$ cat config.mk
export PLATFORM = ihp-sg13g2
export DESIGN_NAME = input_buffer
export DESIGN_NICKNAME = d
export VERILOG_FILES = /design/src/rtl/input_buffer.sv
export SDC_FILE = /design/constraint.sdc
export NUM_CORES = 1
export LEC_CHECK = 0
export BUFFER_PORTS_ARGS = -buffer_cell sg13g2_buf_2
export CAP_MARGIN = 20
export CELL_PAD_IN_SITES_DETAIL_PLACEMENT = 2
export CELL_PAD_IN_SITES_GLOBAL_PLACEMENT = 2
export CORE_ASPECT_RATIO = 0.5
export CORE_MARGIN = 20
export CORE_UTILIZATION = 25
export DETAILED_ROUTE_END_ITERATION = 10
export PLACE_DENSITY_LB_ADDON = 0.25
export REMOVE_ABC_BUFFERS = 1
export SYNTH_ARGS = -nofsm -noshare
export SYNTH_HDL_FRONTEND = slang
export SYNTH_SLANG_ARGS = --single-unit
$ cat constraint.sdc
create_clock -name clk -period 1.25 [get_ports clk]
set_input_delay 0.125 -clock clk [delete_from_list [all_inputs] [get_ports clk]]
set_output_delay 0.125 -clock clk [all_outputs]
set_load 0.005 [all_outputs]
$ cat src/rtl/input_buffer.sv
// input_buffer
//   Flit FIFO sitting at a router input port. The upstream output controller
//   writes flits and uses `full` as backpressure. The head flit is presented
//   first-word-fall-through to local routing/arbitration. A data value of zero
//   is the idle encoding and is never stored.
//
// Ports
//   clk       rising-edge clock
//   rst_n     asynchronous active-low reset (clears pointers, count, overflow)
//   write     upstream write strobe (qualified by Data_in != 0 and !full)
//   Data_in   upstream flit, 0 = no flit
//   read      local consumer pops the head flit (ignored when empty)
//   Data_out  head flit, forced to 0 when empty
//   full      count == DEPTH
//   empty     count == 0
//   count     occupancy 0..DEPTH
//   overflow  one-cycle pulse per flit dropped because the FIFO was full
module input_buffer #(
  parameter int DATA_WIDTH = 8,
  parameter int DEPTH      = 4,
  parameter int ADDR_WIDTH = 2   // log2(DEPTH); DEPTH must be a power of two >= 2
) (
  input  logic                  clk,
  input  logic                  rst_n,
  input  logic                  write,
  input  logic [DATA_WIDTH-1:0] Data_in,
  input  logic                  read,
  output logic [DATA_WIDTH-1:0] Data_out,
  output logic                  full,
  output logic                  empty,
  output logic [ADDR_WIDTH:0]   count,
  output logic                  overflow
);

  localparam logic [ADDR_WIDTH:0] FULL_CNT = (ADDR_WIDTH+1)'(DEPTH);
  localparam logic [ADDR_WIDTH:0] ONE      = (ADDR_WIDTH+1)'(1);

  logic [DATA_WIDTH-1:0] mem_q [DEPTH];

  // Pointers carry one extra bit so they wrap modulo 2*DEPTH; only the low
  // ADDR_WIDTH bits address the array.
  logic [ADDR_WIDTH:0] wr_ptr_q, wr_ptr_d;
  logic [ADDR_WIDTH:0] rd_ptr_q, rd_ptr_d;
  logic [ADDR_WIDTH:0] count_q,  count_d;
  logic                overflow_q, overflow_d;

  logic flit_vld, wr_en, rd_en;

  assign full  = (count_q == FULL_CNT);
  assign empty = (count_q == '0);
  assign count = count_q;
  assign overflow = overflow_q;

  // Stale memory contents survive reset; the empty forcing keeps them hidden.
  assign Data_out = empty ? '0 : mem_q[rd_ptr_q[ADDR_WIDTH-1:0]];

  always_comb begin
    flit_vld = (Data_in != '0);
    // full is not bypassed by a same-cycle read, and an empty FIFO never
    // forwards a same-cycle write to the reader.
    wr_en    = write && flit_vld && !full;
    rd_en    = read && !empty;

    wr_ptr_d = wr_ptr_q;
    rd_ptr_d = rd_ptr_q;
    count_d  = count_q;
    if (wr_en) wr_ptr_d = wr_ptr_q + ONE;
    if (rd_en) rd_ptr_d = rd_ptr_q + ONE;
    case ({wr_en, rd_en})
      2'b10:   count_d = count_q + ONE;
      2'b01:   count_d = count_q - ONE;
      default: count_d = count_q;
    endcase

    overflow_d = write && flit_vld && full;
  end

  always_ff @(posedge clk or negedge rst_n) begin
    if (!rst_n) begin
      wr_ptr_q   <= '0;
      rd_ptr_q   <= '0;
      count_q    <= '0;
      overflow_q <= 1'b0;
    end else begin
      wr_ptr_q   <= wr_ptr_d;
      rd_ptr_q   <= rd_ptr_d;
      count_q    <= count_d;
      overflow_q <= overflow_d;
    end
  end

  // Storage array has no reset.
  always_ff @(posedge clk) begin
    if (wr_en) mem_q[wr_ptr_q[ADDR_WIDTH-1:0]] <= Data_in;
  end

endmodule

After elaboration in Yosys (flattened, before gate mapping):

Memories as Yosys holds them, arrays and structs flattened.
Cells that the tools add are included.

* bits in registers: 10
* RAM bits: 32
* output and inout bits: 14
* memories: 1

Memories
* mem_q: words 4, bits a word 8, read ports 1, clocked after Yosys merged registers in 0, wr ports 1, line 38 `logic [DATA_WIDTH-1:0] mem_q [DEPTH];`

* add/sub/neg operators: 4
* equality and inequality tests: 3
* multiplexer cells: 4
* reduce and logical (&&, ||, !) cells: 9

Operators with widths (number)
* 3-bit by 1-bit adder with 3-bit output, second input constant: 3
* 8-bit 2-to-1 mux: 1
* 8-bit nonzero test: 1
* 3-bit case mux with 2 select lines: 1
* 1-bit logical AND: 4
* 3-bit == test, second input constant: 1
* 3-bit zero test: 1
* 3-bit by 1-bit subtractor with 3-bit output, second input constant: 1
* 2-bit by 1-bit == test with 1-bit output, second input constant: 1
* 2-bit == test, second input constant: 1
* 1-bit zero test: 2
* 1-bit 2-to-1 mux: 2
* 2-bit nonzero test: 1

Depth between registers and ports, before layout:

Gate-level depths: netlist (run 1).

* depth after elaboration: 5
* depth in mapped cells: 8
* gate-level depth less buffers: 6

Worst setup path after synthesis (run 1):

Ideal clock, no wire load.

* path type: input port to flip-flop
* from: input port Data_in[2]
* to: memory mem_q[1][0]
* data arrival time: 0.914 ns
* required time: 1.128 ns
* slack: 0.215 ns
* stages: 7
* buffers on the path: 2
* cell sequence: or4_1 o21ai_1 buf_4 nor2_2 nand3b_1 buf_4 mux2_1

* word-level cells in the longest chain between the ends: 5

Ends and longest elaborated chain
* from (decl): line 26 `input logic [DATA_WIDTH-1:0] Data_in,`
* 8-bit nonzero test: line 58 `flit_vld = (Data_in != '0);`
* 1-bit logical AND (2 in a row): line 61 `wr_en = write && flit_vld && !full;`
* 1-bit 2-to-1 mux: line 94 `if (wr_en) mem_q[wr_ptr_q[ADDR_WIDTH-1:0]] <= Data_in;`
* 1-bit 2-to-1 mux (implied by the code): line 94
* to (decl): line 38

No other way between the ends.

Worst setup path after layout (run 1):

* from: register rd_ptr_q[0]
* to: output port Data_out[6]

* word-level cells in the longest chain between the ends: 2

Ends and longest elaborated chain
* from (decl): line 43 `logic [ADDR_WIDTH:0] rd_ptr_q, rd_ptr_d;`
* from (signal assigned): line 86 `rd_ptr_q <= rd_ptr_d;`
* memory 4 x 8 bit
* 8-bit 2-to-1 mux: line 55 `assign Data_out = empty ? '0 : mem_q[rd_ptr_q[ADDR_WIDTH-1:0]];`
* to (decl): line 28 `output logic [DATA_WIDTH-1:0] Data_out,`

No other way between the ends.

==> results of run 1 <==
-- kinds of logic after synthesis --
logic type | after synthesis | share of synthesized area, %
AO/OA/AOI/OAI | 8 | 2.120
XOR/XNOR | 4 | 1.655
buffers and inverters | 12 | 4.708
flip-flops | 40 | 55.87
multiplexers | 41 | 25.87
other | 1 | 0.2069
AND/OR/NAND/NOR | 34 | 9.571
-- layout make-up --
class	count	area share, %
sequential	40	46.21
multi-input combinational	87	32.61
timing repair buffer	45	10.57
tie	32	5.477
clock buffer	9	5.006
inverter	1	0.1284
-- stage by stage --
step | power [mW] | util [%] | setup slack [ps]
floorplan | 3.957 | - | 7.571
global placement | 4.642 | 30.31 | 1.051
detailed placement | 4.679 | 30.31 | -30.70
CTS | 5.588 | 31.92 | 39.87
global route | 5.784 | 31.98 | 18.11
finish | 5.503 | 31.98 | 141.6
-- registers in the layout, summed over array words and instances, names as in the netlist --
register	cells
mem_q	32
rd_ptr_q	2
wr_ptr_q	2
count	3
overflow	1
-- cell usage after synthesis, drive strengths merged --
cell type	number	area share [%]
nand3	2	0.52
buf	11	4.6
o21ai	5	1.3
and4	1	0.41
dfrbpq	40	56
mux4	8	8.7
nor3	2	0.52
a21oi	2	0.52
nand2	5	1.0
nand2b	2	0.52
nor2	5	1.1
a22oi	1	0.31
or4	3	1.3
nand3b	4	1.4
tiehi	1	0.21
nor2b	9	2.3
xnor2	3	1.2
inv	1	0.16
xor2	1	0.41
mux2	33	17
and3	1	0.36
-- power by group through the flow --
stage               Combinational, mW  Clock [mW]  Sequential [mW]
floorplan                        1.09           0             2.87
global placement                 1.80           0             2.84
detailed placement               1.82           0             2.86
CTS                              1.84       0.902             2.85
global route                     1.95       0.945             2.89
finish                           1.78       0.877             2.84
-- layer usage --
layer   vias up  track usage, %  wire, um
Metal5        -               0         0
Metal4        0               0         0
Metal3        0           6.183      3096
Metal2      535           8.831      3555
Metal1      662               -         -
-- worst reg2reg max path, stage by stage, from the launching register on --
cell      delay, ps
dfrbpq_1        190
nor2_1           60
nand2_1          60
inv_1            80
nor2_2          110
nand3b_1        200
buf_8           140
mux2_1          130
-- path summary, 6_finish.rpt --
check                         endpoint   startpoint  slack (ps)
setup / recovery           Data_out[6]  rd_ptr_q[0]         140
hold / removal             mem_q[0][7]   Data_in[7]         180
setup reg to reg           mem_q[2][4]     count[0]         150
hold reg to reg            rd_ptr_q[1]  rd_ptr_q[1]         280
max in group asynchronous  wr_ptr_q[0]        rst_n        1010
min in group asynchronous  wr_ptr_q[1]        rst_n         220
-- what timing repair did --
item | 4_1_cts | 5_1_grt
hold buffers | 0 | 0
setup endpoints to repair | 1 | 8
pin swaps | 0 | 0
gates resized for setup | 1 | 1
==> impl_metrics.json, run 1 <==
{
  "p_switching_mw": 1.225,
  "relSlewSlack_pct": 91.86,
  "numPortBuffers": 25,
  "final_common_cell": "dfrbpq_1",
  "dieArea_um2": 25680,
  "switching_share_pct": 22.26,
  "pwr-share-seq_pct": 51.6,
  "die_h_um": 123.8,
  "drt_iter0_drc": 29,
  "slowest_stage": "mux4_1",
  "finalSetupViolCount": 0,
  "place_congestion": 0.4595,
  "critical_path.top_delay_family": "buffers and inverters",
  "ys_seq_area_share_pct": 55.87,
  "drt_wl_total_um": 6651,
  "final_cell_mix": "dfrbpq_1 (40), tiehi (32), mux2_1 (31)",
  "crit_type": "flip-flop to output port",
  "drt-pass1-iter-count": 3,
  "path_buf_inv": 2,
  "cp_cell_sequence": "buf_4 -> mux4_1 -> nor2b_1 -> buf_2",
  "pwr-share-clk_pct": 15.9,
  "start_util_pct": 26.45,
  "syn_inst": 140,
  "ant_nets": 0,
  "grt_pass1_wl_um": 10360,
  "finalMaxSlewViolations": 0,
  "crit_path_end_kind": "output port",
  "worstPathArrival_ps": 980,
  "max_stage_delay_ps": 250,
  "post-cts-setup-buffer-count": 0,
  "critPathMaxFanout": 8,
  "synth_cell_types": 27,
  "skew_ps": 2.944,
  "fin_crit_ps": 1108,
  "grt_max_degree": 9,
  "drc": 0,
  "antenna_cells": 0,
  "ys_warn_count": 1,
  "grt_usage_pct": 3.687,
  "via_per_inst": 5.593,
  "fp-row-count": 21,
  "design_area_um2": 4240,
  "cts_sinks": 40,
  "powerDensity_nw_per_um2": 1298,
  "fin_cells": 214,
  "vias": 1197,
  "dpl_cell_area_um2": 4019,
  "fanout_violations": 0,
  "grt_pass1_vias": 1459,
  "cts_tree": "done",
  "ys_seq_elements": 40,
  "outcome": "finished clean",
  "routedWlPerCell_um": 31.08,
  "maxCapViolations": 0,
  "coreArea_um2": 13260,
  "leakagePower_nw": 583.2,
  "cts-root-buf": "buf_8",
  "holdPathStages": 2,
  "final.fill_count": 896,
  "insertion_delay_ps": 170,
  "syn_area_per_cell_um2": 25.05,
  "dpl.cell_count": 205,
  "r2r.worst_path.cells": 7,
  "fin_nets": 228,
  "tap_cells": 0,
  "crit_cells": 4,
  "hpwl_um": 4947,
  "cts.path.max_buffers": 2,
  "htreeDepth": 3,
  "numCtsBuffers": 9,
  "required_ps": 1120,
  "peakVddDrop_mv": 6.379,
  "regArea_um2": 1960,
  "worstMarginPinSlew_ps": 204.1,
  "grt_overflow_total": 0,
  "rsz0062_at_grt": "false",
  "max_freq_ghz": 0.9022,
  "pwr-share-comb_pct": 32.4,
  "antenna_found_initial": 0,
  "whs_ps": 178.3,
  "start_kind": "flip-flop",
  "clk_pin_slew_ps": 30,
  "multi_input_area_um2": 1383,
  "area_growth_syn_to_layout_pct": 20.90,
  "internal-power_mw": 4.277,
  "finalHoldViolCount": 0,
  "fin_setup_tns_ps": 0,
  "layout-drive-gt1-share_pct": 21.50,
  "synth.cell_area_um2": 3507,
  "chipWidth_um": 207.5,
  "hold_path_class": "input pin to flip-flop",
  "post-route-period-util_pct": 88.67,
  "io_pins": 26
}
No activity file was read; power rests on OpenSTA's default activity.
==> run 2: changes to the inputs <==
Settings changed: REMOVE_ABC_BUFFERS 1 to unset.
==> run 2 against run 1 <==
Sequential power up 1%. Utilization down 0.11 points. Combinational power shrank 3%. Critical path type unchanged.
==> impl_metrics.json, run 2 (synthesis results as in run 1) <==
{
  "drt-pass1-iter-count": 4,
  "fin_cells": 214,
  "antenna_cells": 0,
  "place_congestion": 0.4751,
  "tap_cells": 0,
  "pwr-share-comb_pct": 31.5,
  "switching_share_pct": 21.73,
  "routedWlPerCell_um": 30.23,
  "design_area_um2": 4226,
  "p_switching_mw": 1.186,
  "fanout_violations": 0,
  "grt_max_degree": 9,
  "area_growth_syn_to_layout_pct": 20.49,
  "hpwl_um": 4938,
  "antenna_found_initial": 0,
  "leakagePower_nw": 585.3,
  "finish.utilization_pct": 31.87,
  "coreArea_um2": 13260,
  "grt_usage_pct": 3.603,
  "chipWidth_um": 207.5,
  "regToRegEndpoint": "mem_q[1][6]",
  "fin_crit_ps": 1107,
  "fin_ws_ps": 143.0,
  "largest_reg_flops": 32,
  "crit_type": "flip-flop to output port",
  "internal-power_mw": 4.272,
  "reg2reg_from": "count[0]",
  "cts.path.max_buffers": 2,
  "drc": 0,
  "via_per_inst": 5.593,
  "required_ps": 1120,
  "critPathMaxFanout": 8,
  "cts_sinks": 40,
  "crit_path_end_kind": "output port",
  "final_common_cell": "dfrbpq_1",
  "rsz0062_at_grt": "false",
  "holdPathStages": 2,
  "skew_ps": 0.9071,
  "worstMarginPinSlew_ps": 277.4,
  "maxCapViolations": 0,
  "fp-row-count": 21,
  "place_ws_ps": -4.524,
  "hold_start": "Data_in[3]",
  "outcome": "finished clean",
  "finalSetupViolCount": 0,
  "peakVddDrop_mv": 4.690,
  "drt_wl_total_um": 6469,
  "dpl.cell_count": 205,
  "drt_iter0_drc": 28,
  "htreeDepth": 3,
  "grt_overflow_total": 0,
  "insertion_delay_ps": 170,
  "max_freq_ghz": 0.9034,
  "pwr-share-clk_pct": 15.7,
  "grt_pass1_vias": 1388,
  "ant_nets": 0,
  "fin_nets": 228,
  "dpl_cell_area_um2": 4012,
  "layout-drive-gt1-share_pct": 20.56,
  "relSlewSlack_pct": 88.94,
  "io_pins": 26,
  "post-route-period-util_pct": 88.56,
  "whs_ps": 184.8,
  "numPortBuffers": 25,
  "start_kind": "flip-flop",
  "clk_pin_slew_ps": 30,
  "finalHoldViolCount": 0,
  "cts-root-buf": "buf_8",
  "grt_pass1_wl_um": 9964,
  "die_h_um": 123.8,
  "r2r_setup_slack_ps": 170,
  "cts_tree": "done",
  "hold_path_class": "input pin to flip-flop",
  "hold_end": "mem_q[0][3]",
  "r2r.worst_path.cells": 7,
  "numCtsBuffers": 9,
  "dieArea_um2": 25680,
  "worstPathArrival_ps": 980,
  "powerDensity_nw_per_um2": 1292,
  "final.fill_count": 886,
  "vias": 1197,
  "start_util_pct": 26.45,
  "final_cell_mix": "dfrbpq_1 (40), tiehi (32), mux2_1 (31)",
  "finalMaxSlewViolations": 0,
  "pwr-share-seq_pct": 52.8
}
[run 2: cell types whose count changed in the layout (fill, tap and decap cells not counted)]
cell / previous run / this run
nor3_1: 1 / 2
buf_4: 1 / 0
buf_1: 13 / 14
nor3_2: 1 / 0
[run 2: power groups by stage]
| stage | registers [mW] | clock network (mW) | logic, mW |
|---|---|---|---|
| after floorplan | 2.77 | 0 | 1.31 |
| after global placement | 2.90 | 0 | 1.76 |
| after detailed placement | 2.91 | 0 | 1.77 |
| after CTS | 2.90 | 0.884 | 1.78 |
| after global routing | 2.94 | 0.930 | 1.89 |
| final | 2.88 | 0.856 | 1.72 |
[run 2: worst max path at each step]
stage / start / to / slack (ps)
after global routing: count[2] / Data_out[7] / 30
after detailed placement: Data_in[1] / count[0] / -5
final: rd_ptr_q[1] / Data_out[3] / 140
after CTS: count[2] / Data_out[4] / 60
after global placement: Data_in[1] / count[0] / 40
after floorplan: Data_in[2] / mem_q[1][0] / 210
[run 2: repair_timing]
| action | 4_1_cts | 5_1_grt |
|---|---|---|
| setup buffers | 0 | 0 |
| gates resized for setup | 0 | 1 |
| endpoints found under the setup margin | 0 | 4 |
| hold buffers | 0 | 0 |
[run 2: stage by stage]
step | TNS [ps] | power (mW)
floorplan | 0 | 4.077
global placement | 0 | 4.659
detailed placement | -4.524 | 4.681
CTS | 0 | 5.561
global route | 0 | 5.767
finish | 0 | 5.459
[run 2: layer usage]
layer,GRT usage (%),wire length (um),up-vias
Metal1,-,-,662
Metal2,8.590,3528,535
Metal3,6.075,2941,0
Metal4,0,0,0
Metal5,0,0,-
[run 2: worst max-delay path, stage by stage (launching register included)]
cell and delay, ps:
dfrbpq_1 350, buf_1 170, mux4_1 140, nor2b_1 70, buf_2 80
[run 2: final cells by class]
cell class	instances	area (um2)	area share, %
tie cells	32	232.2	5.496
repair buffers	45	440.9	10.43
multi-input cells	87	1375	32.55
inverters	1	5.443	0.1288
flip-flops and latches	40	1960	46.37
clock buffers	9	212.3	5.024
==> run 3: changes to the inputs <==
Settings changed: PLACE_DENSITY_LB_ADDON 0.25 to 0.1, RECOVER_POWER set to 100.
==> run 3 against run 2 <==
Combinational power decreased by 3%. Total power is 1.5% lower. Count of clock-buffer cells in the layout unchanged. Critical path depth stayed put. Critical endpoint is now Data_out[0]. Largest cell class unchanged. Highest routed layer is now Metal4.
==> impl_metrics.json, run 3 (synthesis results as in run 1) <==
{
  "worstPathArrival_ps": 970,
  "antenna_cells": 0,
  "htreeDepth": 3,
  "regArea_um2": 1960,
  "coreArea_um2": 13260,
  "leakagePower_nw": 583.0,
  "required_ps": 1120,
  "postCtsHoldBufs": 0,
  "skew_ps": 1.085,
  "cts.path.max_buffers": 2,
  "rsz0062_at_grt": "false",
  "largest_reg_flops": 32,
  "finalSetupViolCount": 0,
  "grt_max_degree": 9,
  "numPortBuffers": 25,
  "grt_overflow_total": 0,
  "maxCapViolations": 0,
  "start_kind": "flip-flop",
  "area_growth_syn_to_layout_pct": 19.61,
  "fin_setup_tns_ps": 0,
  "ant_nets": 0,
  "post-route-period-util_pct": 87.81,
  "grt_usage_pct": 3.767,
  "antenna_found_initial": 0,
  "crit_type": "flip-flop to output port",
  "dieArea_um2": 25680,
  "drt-pass1-iter-count": 3,
  "critPathMaxFanout": 8,
  "finalMaxSlewViolations": 0,
  "final_common_cell": "dfrbpq_1",
  "grt_pass1_vias": 1455,
  "peakVddDrop_mv": 8.944,
  "fin_nets": 228,
  "numCtsBuffers": 9,
  "final.fill_count": 899,
  "drt_iter0_drc": 43,
  "chipWidth_um": 207.5,
  "via_per_inst": 5.720,
  "fp-row-count": 21,
  "max_freq_ghz": 0.9110,
  "design_area_um2": 4195,
  "fanout_violations": 0,
  "powerDensity_nw_per_um2": 1281,
  "hold_path_class": "input pin to flip-flop",
  "dpl_cell_area_um2": 4004,
  "drt_wl_total_um": 6664,
  "final_cell_mix": "dfrbpq_1 (40), tiehi (32), mux2_1 (31)",
  "start_util_pct": 26.45,
  "relSlewSlack_pct": 90.08,
  "finalHoldViolCount": 0,
  "drc": 0,
  "cp-startpoint": "rd_ptr_q[0]",
  "tap_cells": 0,
  "multi_input_area_um2": 1383,
  "crit_path_end_kind": "output port",
  "insertion_delay_ps": 170,
  "r2r.worst_path.cells": 7,
  "crit_end": "Data_out[0]",
  "fin_crit_ps": 1098,
  "vias": 1224,
  "outcome": "finished clean",
  "clk_pin_slew_ps": 30,
  "reg2reg_from": "count[0]",
  "r2r_setup_slack_ps": 180,
  "layout-drive-gt1-share_pct": 13.55,
  "cts_tree": "done",
  "regToRegEndpoint": "mem_q[1][6]",
  "die_h_um": 123.8,
  "cts-root-buf": "buf_8",
  "routedWlPerCell_um": 31.14,
  "cts_sinks": 40,
  "place_congestion": 0.4751,
  "grt_pass1_wl_um": 10360,
  "hpwl_um": 4934,
  "io_pins": 26,
  "worstMarginPinSlew_ps": 248.9
}
[run 3: cell count changes in the layout (fill, tap and decap cells not counted)]
cell,previous run,this run
buf_1,14,30
buf_8,13,12
nor3_2,0,1
nor3_1,2,1
buf_2,27,11
buf_4,0,1
[run 3: worst min path at each step]
stage | startpoint | to | slack, ps | cells past startpoint
2_1_floorplan | rst_n | count[0] | 220 | 0
3_3_place_gp | rd_ptr_q[1] | rd_ptr_q[1] | 280 | 1
3_5_place_dp | rd_ptr_q[1] | rd_ptr_q[1] | 280 | 1
4_1_cts | Data_in[7] | mem_q[0][7] | 180 | 2
5_1_grt | Data_in[7] | mem_q[1][7] | 190 | 2
6_report | Data_in[7] | mem_q[0][7] | 190 | 2
[run 3: final cells by class]
cell class,count,share of cell area (%)
timing repair buffer,45,9.602
sequential,40,46.71
tie,32,5.536
inverter,1,0.1298
multi-input combinational,87,32.96
clock buffer,9,5.061
[run 3: metal layers]
metal	vias up	routed length [um]	global-route usage [%]
Metal4	0	23	0
Metal1	662	-	-
Metal5	-	0	0
Metal2	560	3431	8.297
Metal3	2	3209	6.887
[run 3: worst max-delay path, cell delays in order (launching register included)]
cell and delay, ps:
dfrbpq_1 210, buf_4 190, mux4_1 250, nor2b_1 70
buf_1 80
[run 3: through the flow]
step | instances | hold slack [ps] | power, mW | worst slack (ps) | utilization (%)
2_1_floorplan | 171 | 222.0 | 4.077 | 214.7 | -
5_1_grt | 214 | 185.1 | 5.713 | 39.62 | 31.64
6_report | 214 | 192.5 | 5.375 | 152.3 | 31.64
3_5_place_dp | 205 | 283.5 | 4.660 | 28.45 | 30.20
4_1_cts | 214 | 180.4 | 5.565 | 21.55 | 31.81
3_3_place_gp | 205 | 275.5 | 4.647 | 47.04 | 30.20
[run 3: where the power goes]
group / internal, mW / switching, mW
clock: 0.528 / 0.336
sequential: 2.61 / 0.232
combinational: 1.06 / 0.611
[run 3: repair_timing]
action / 4_1_cts / 5_1_grt
setup endpoints to repair: 6 / 6
setup buffers: 0 / 0
resized for setup: 1 / 1
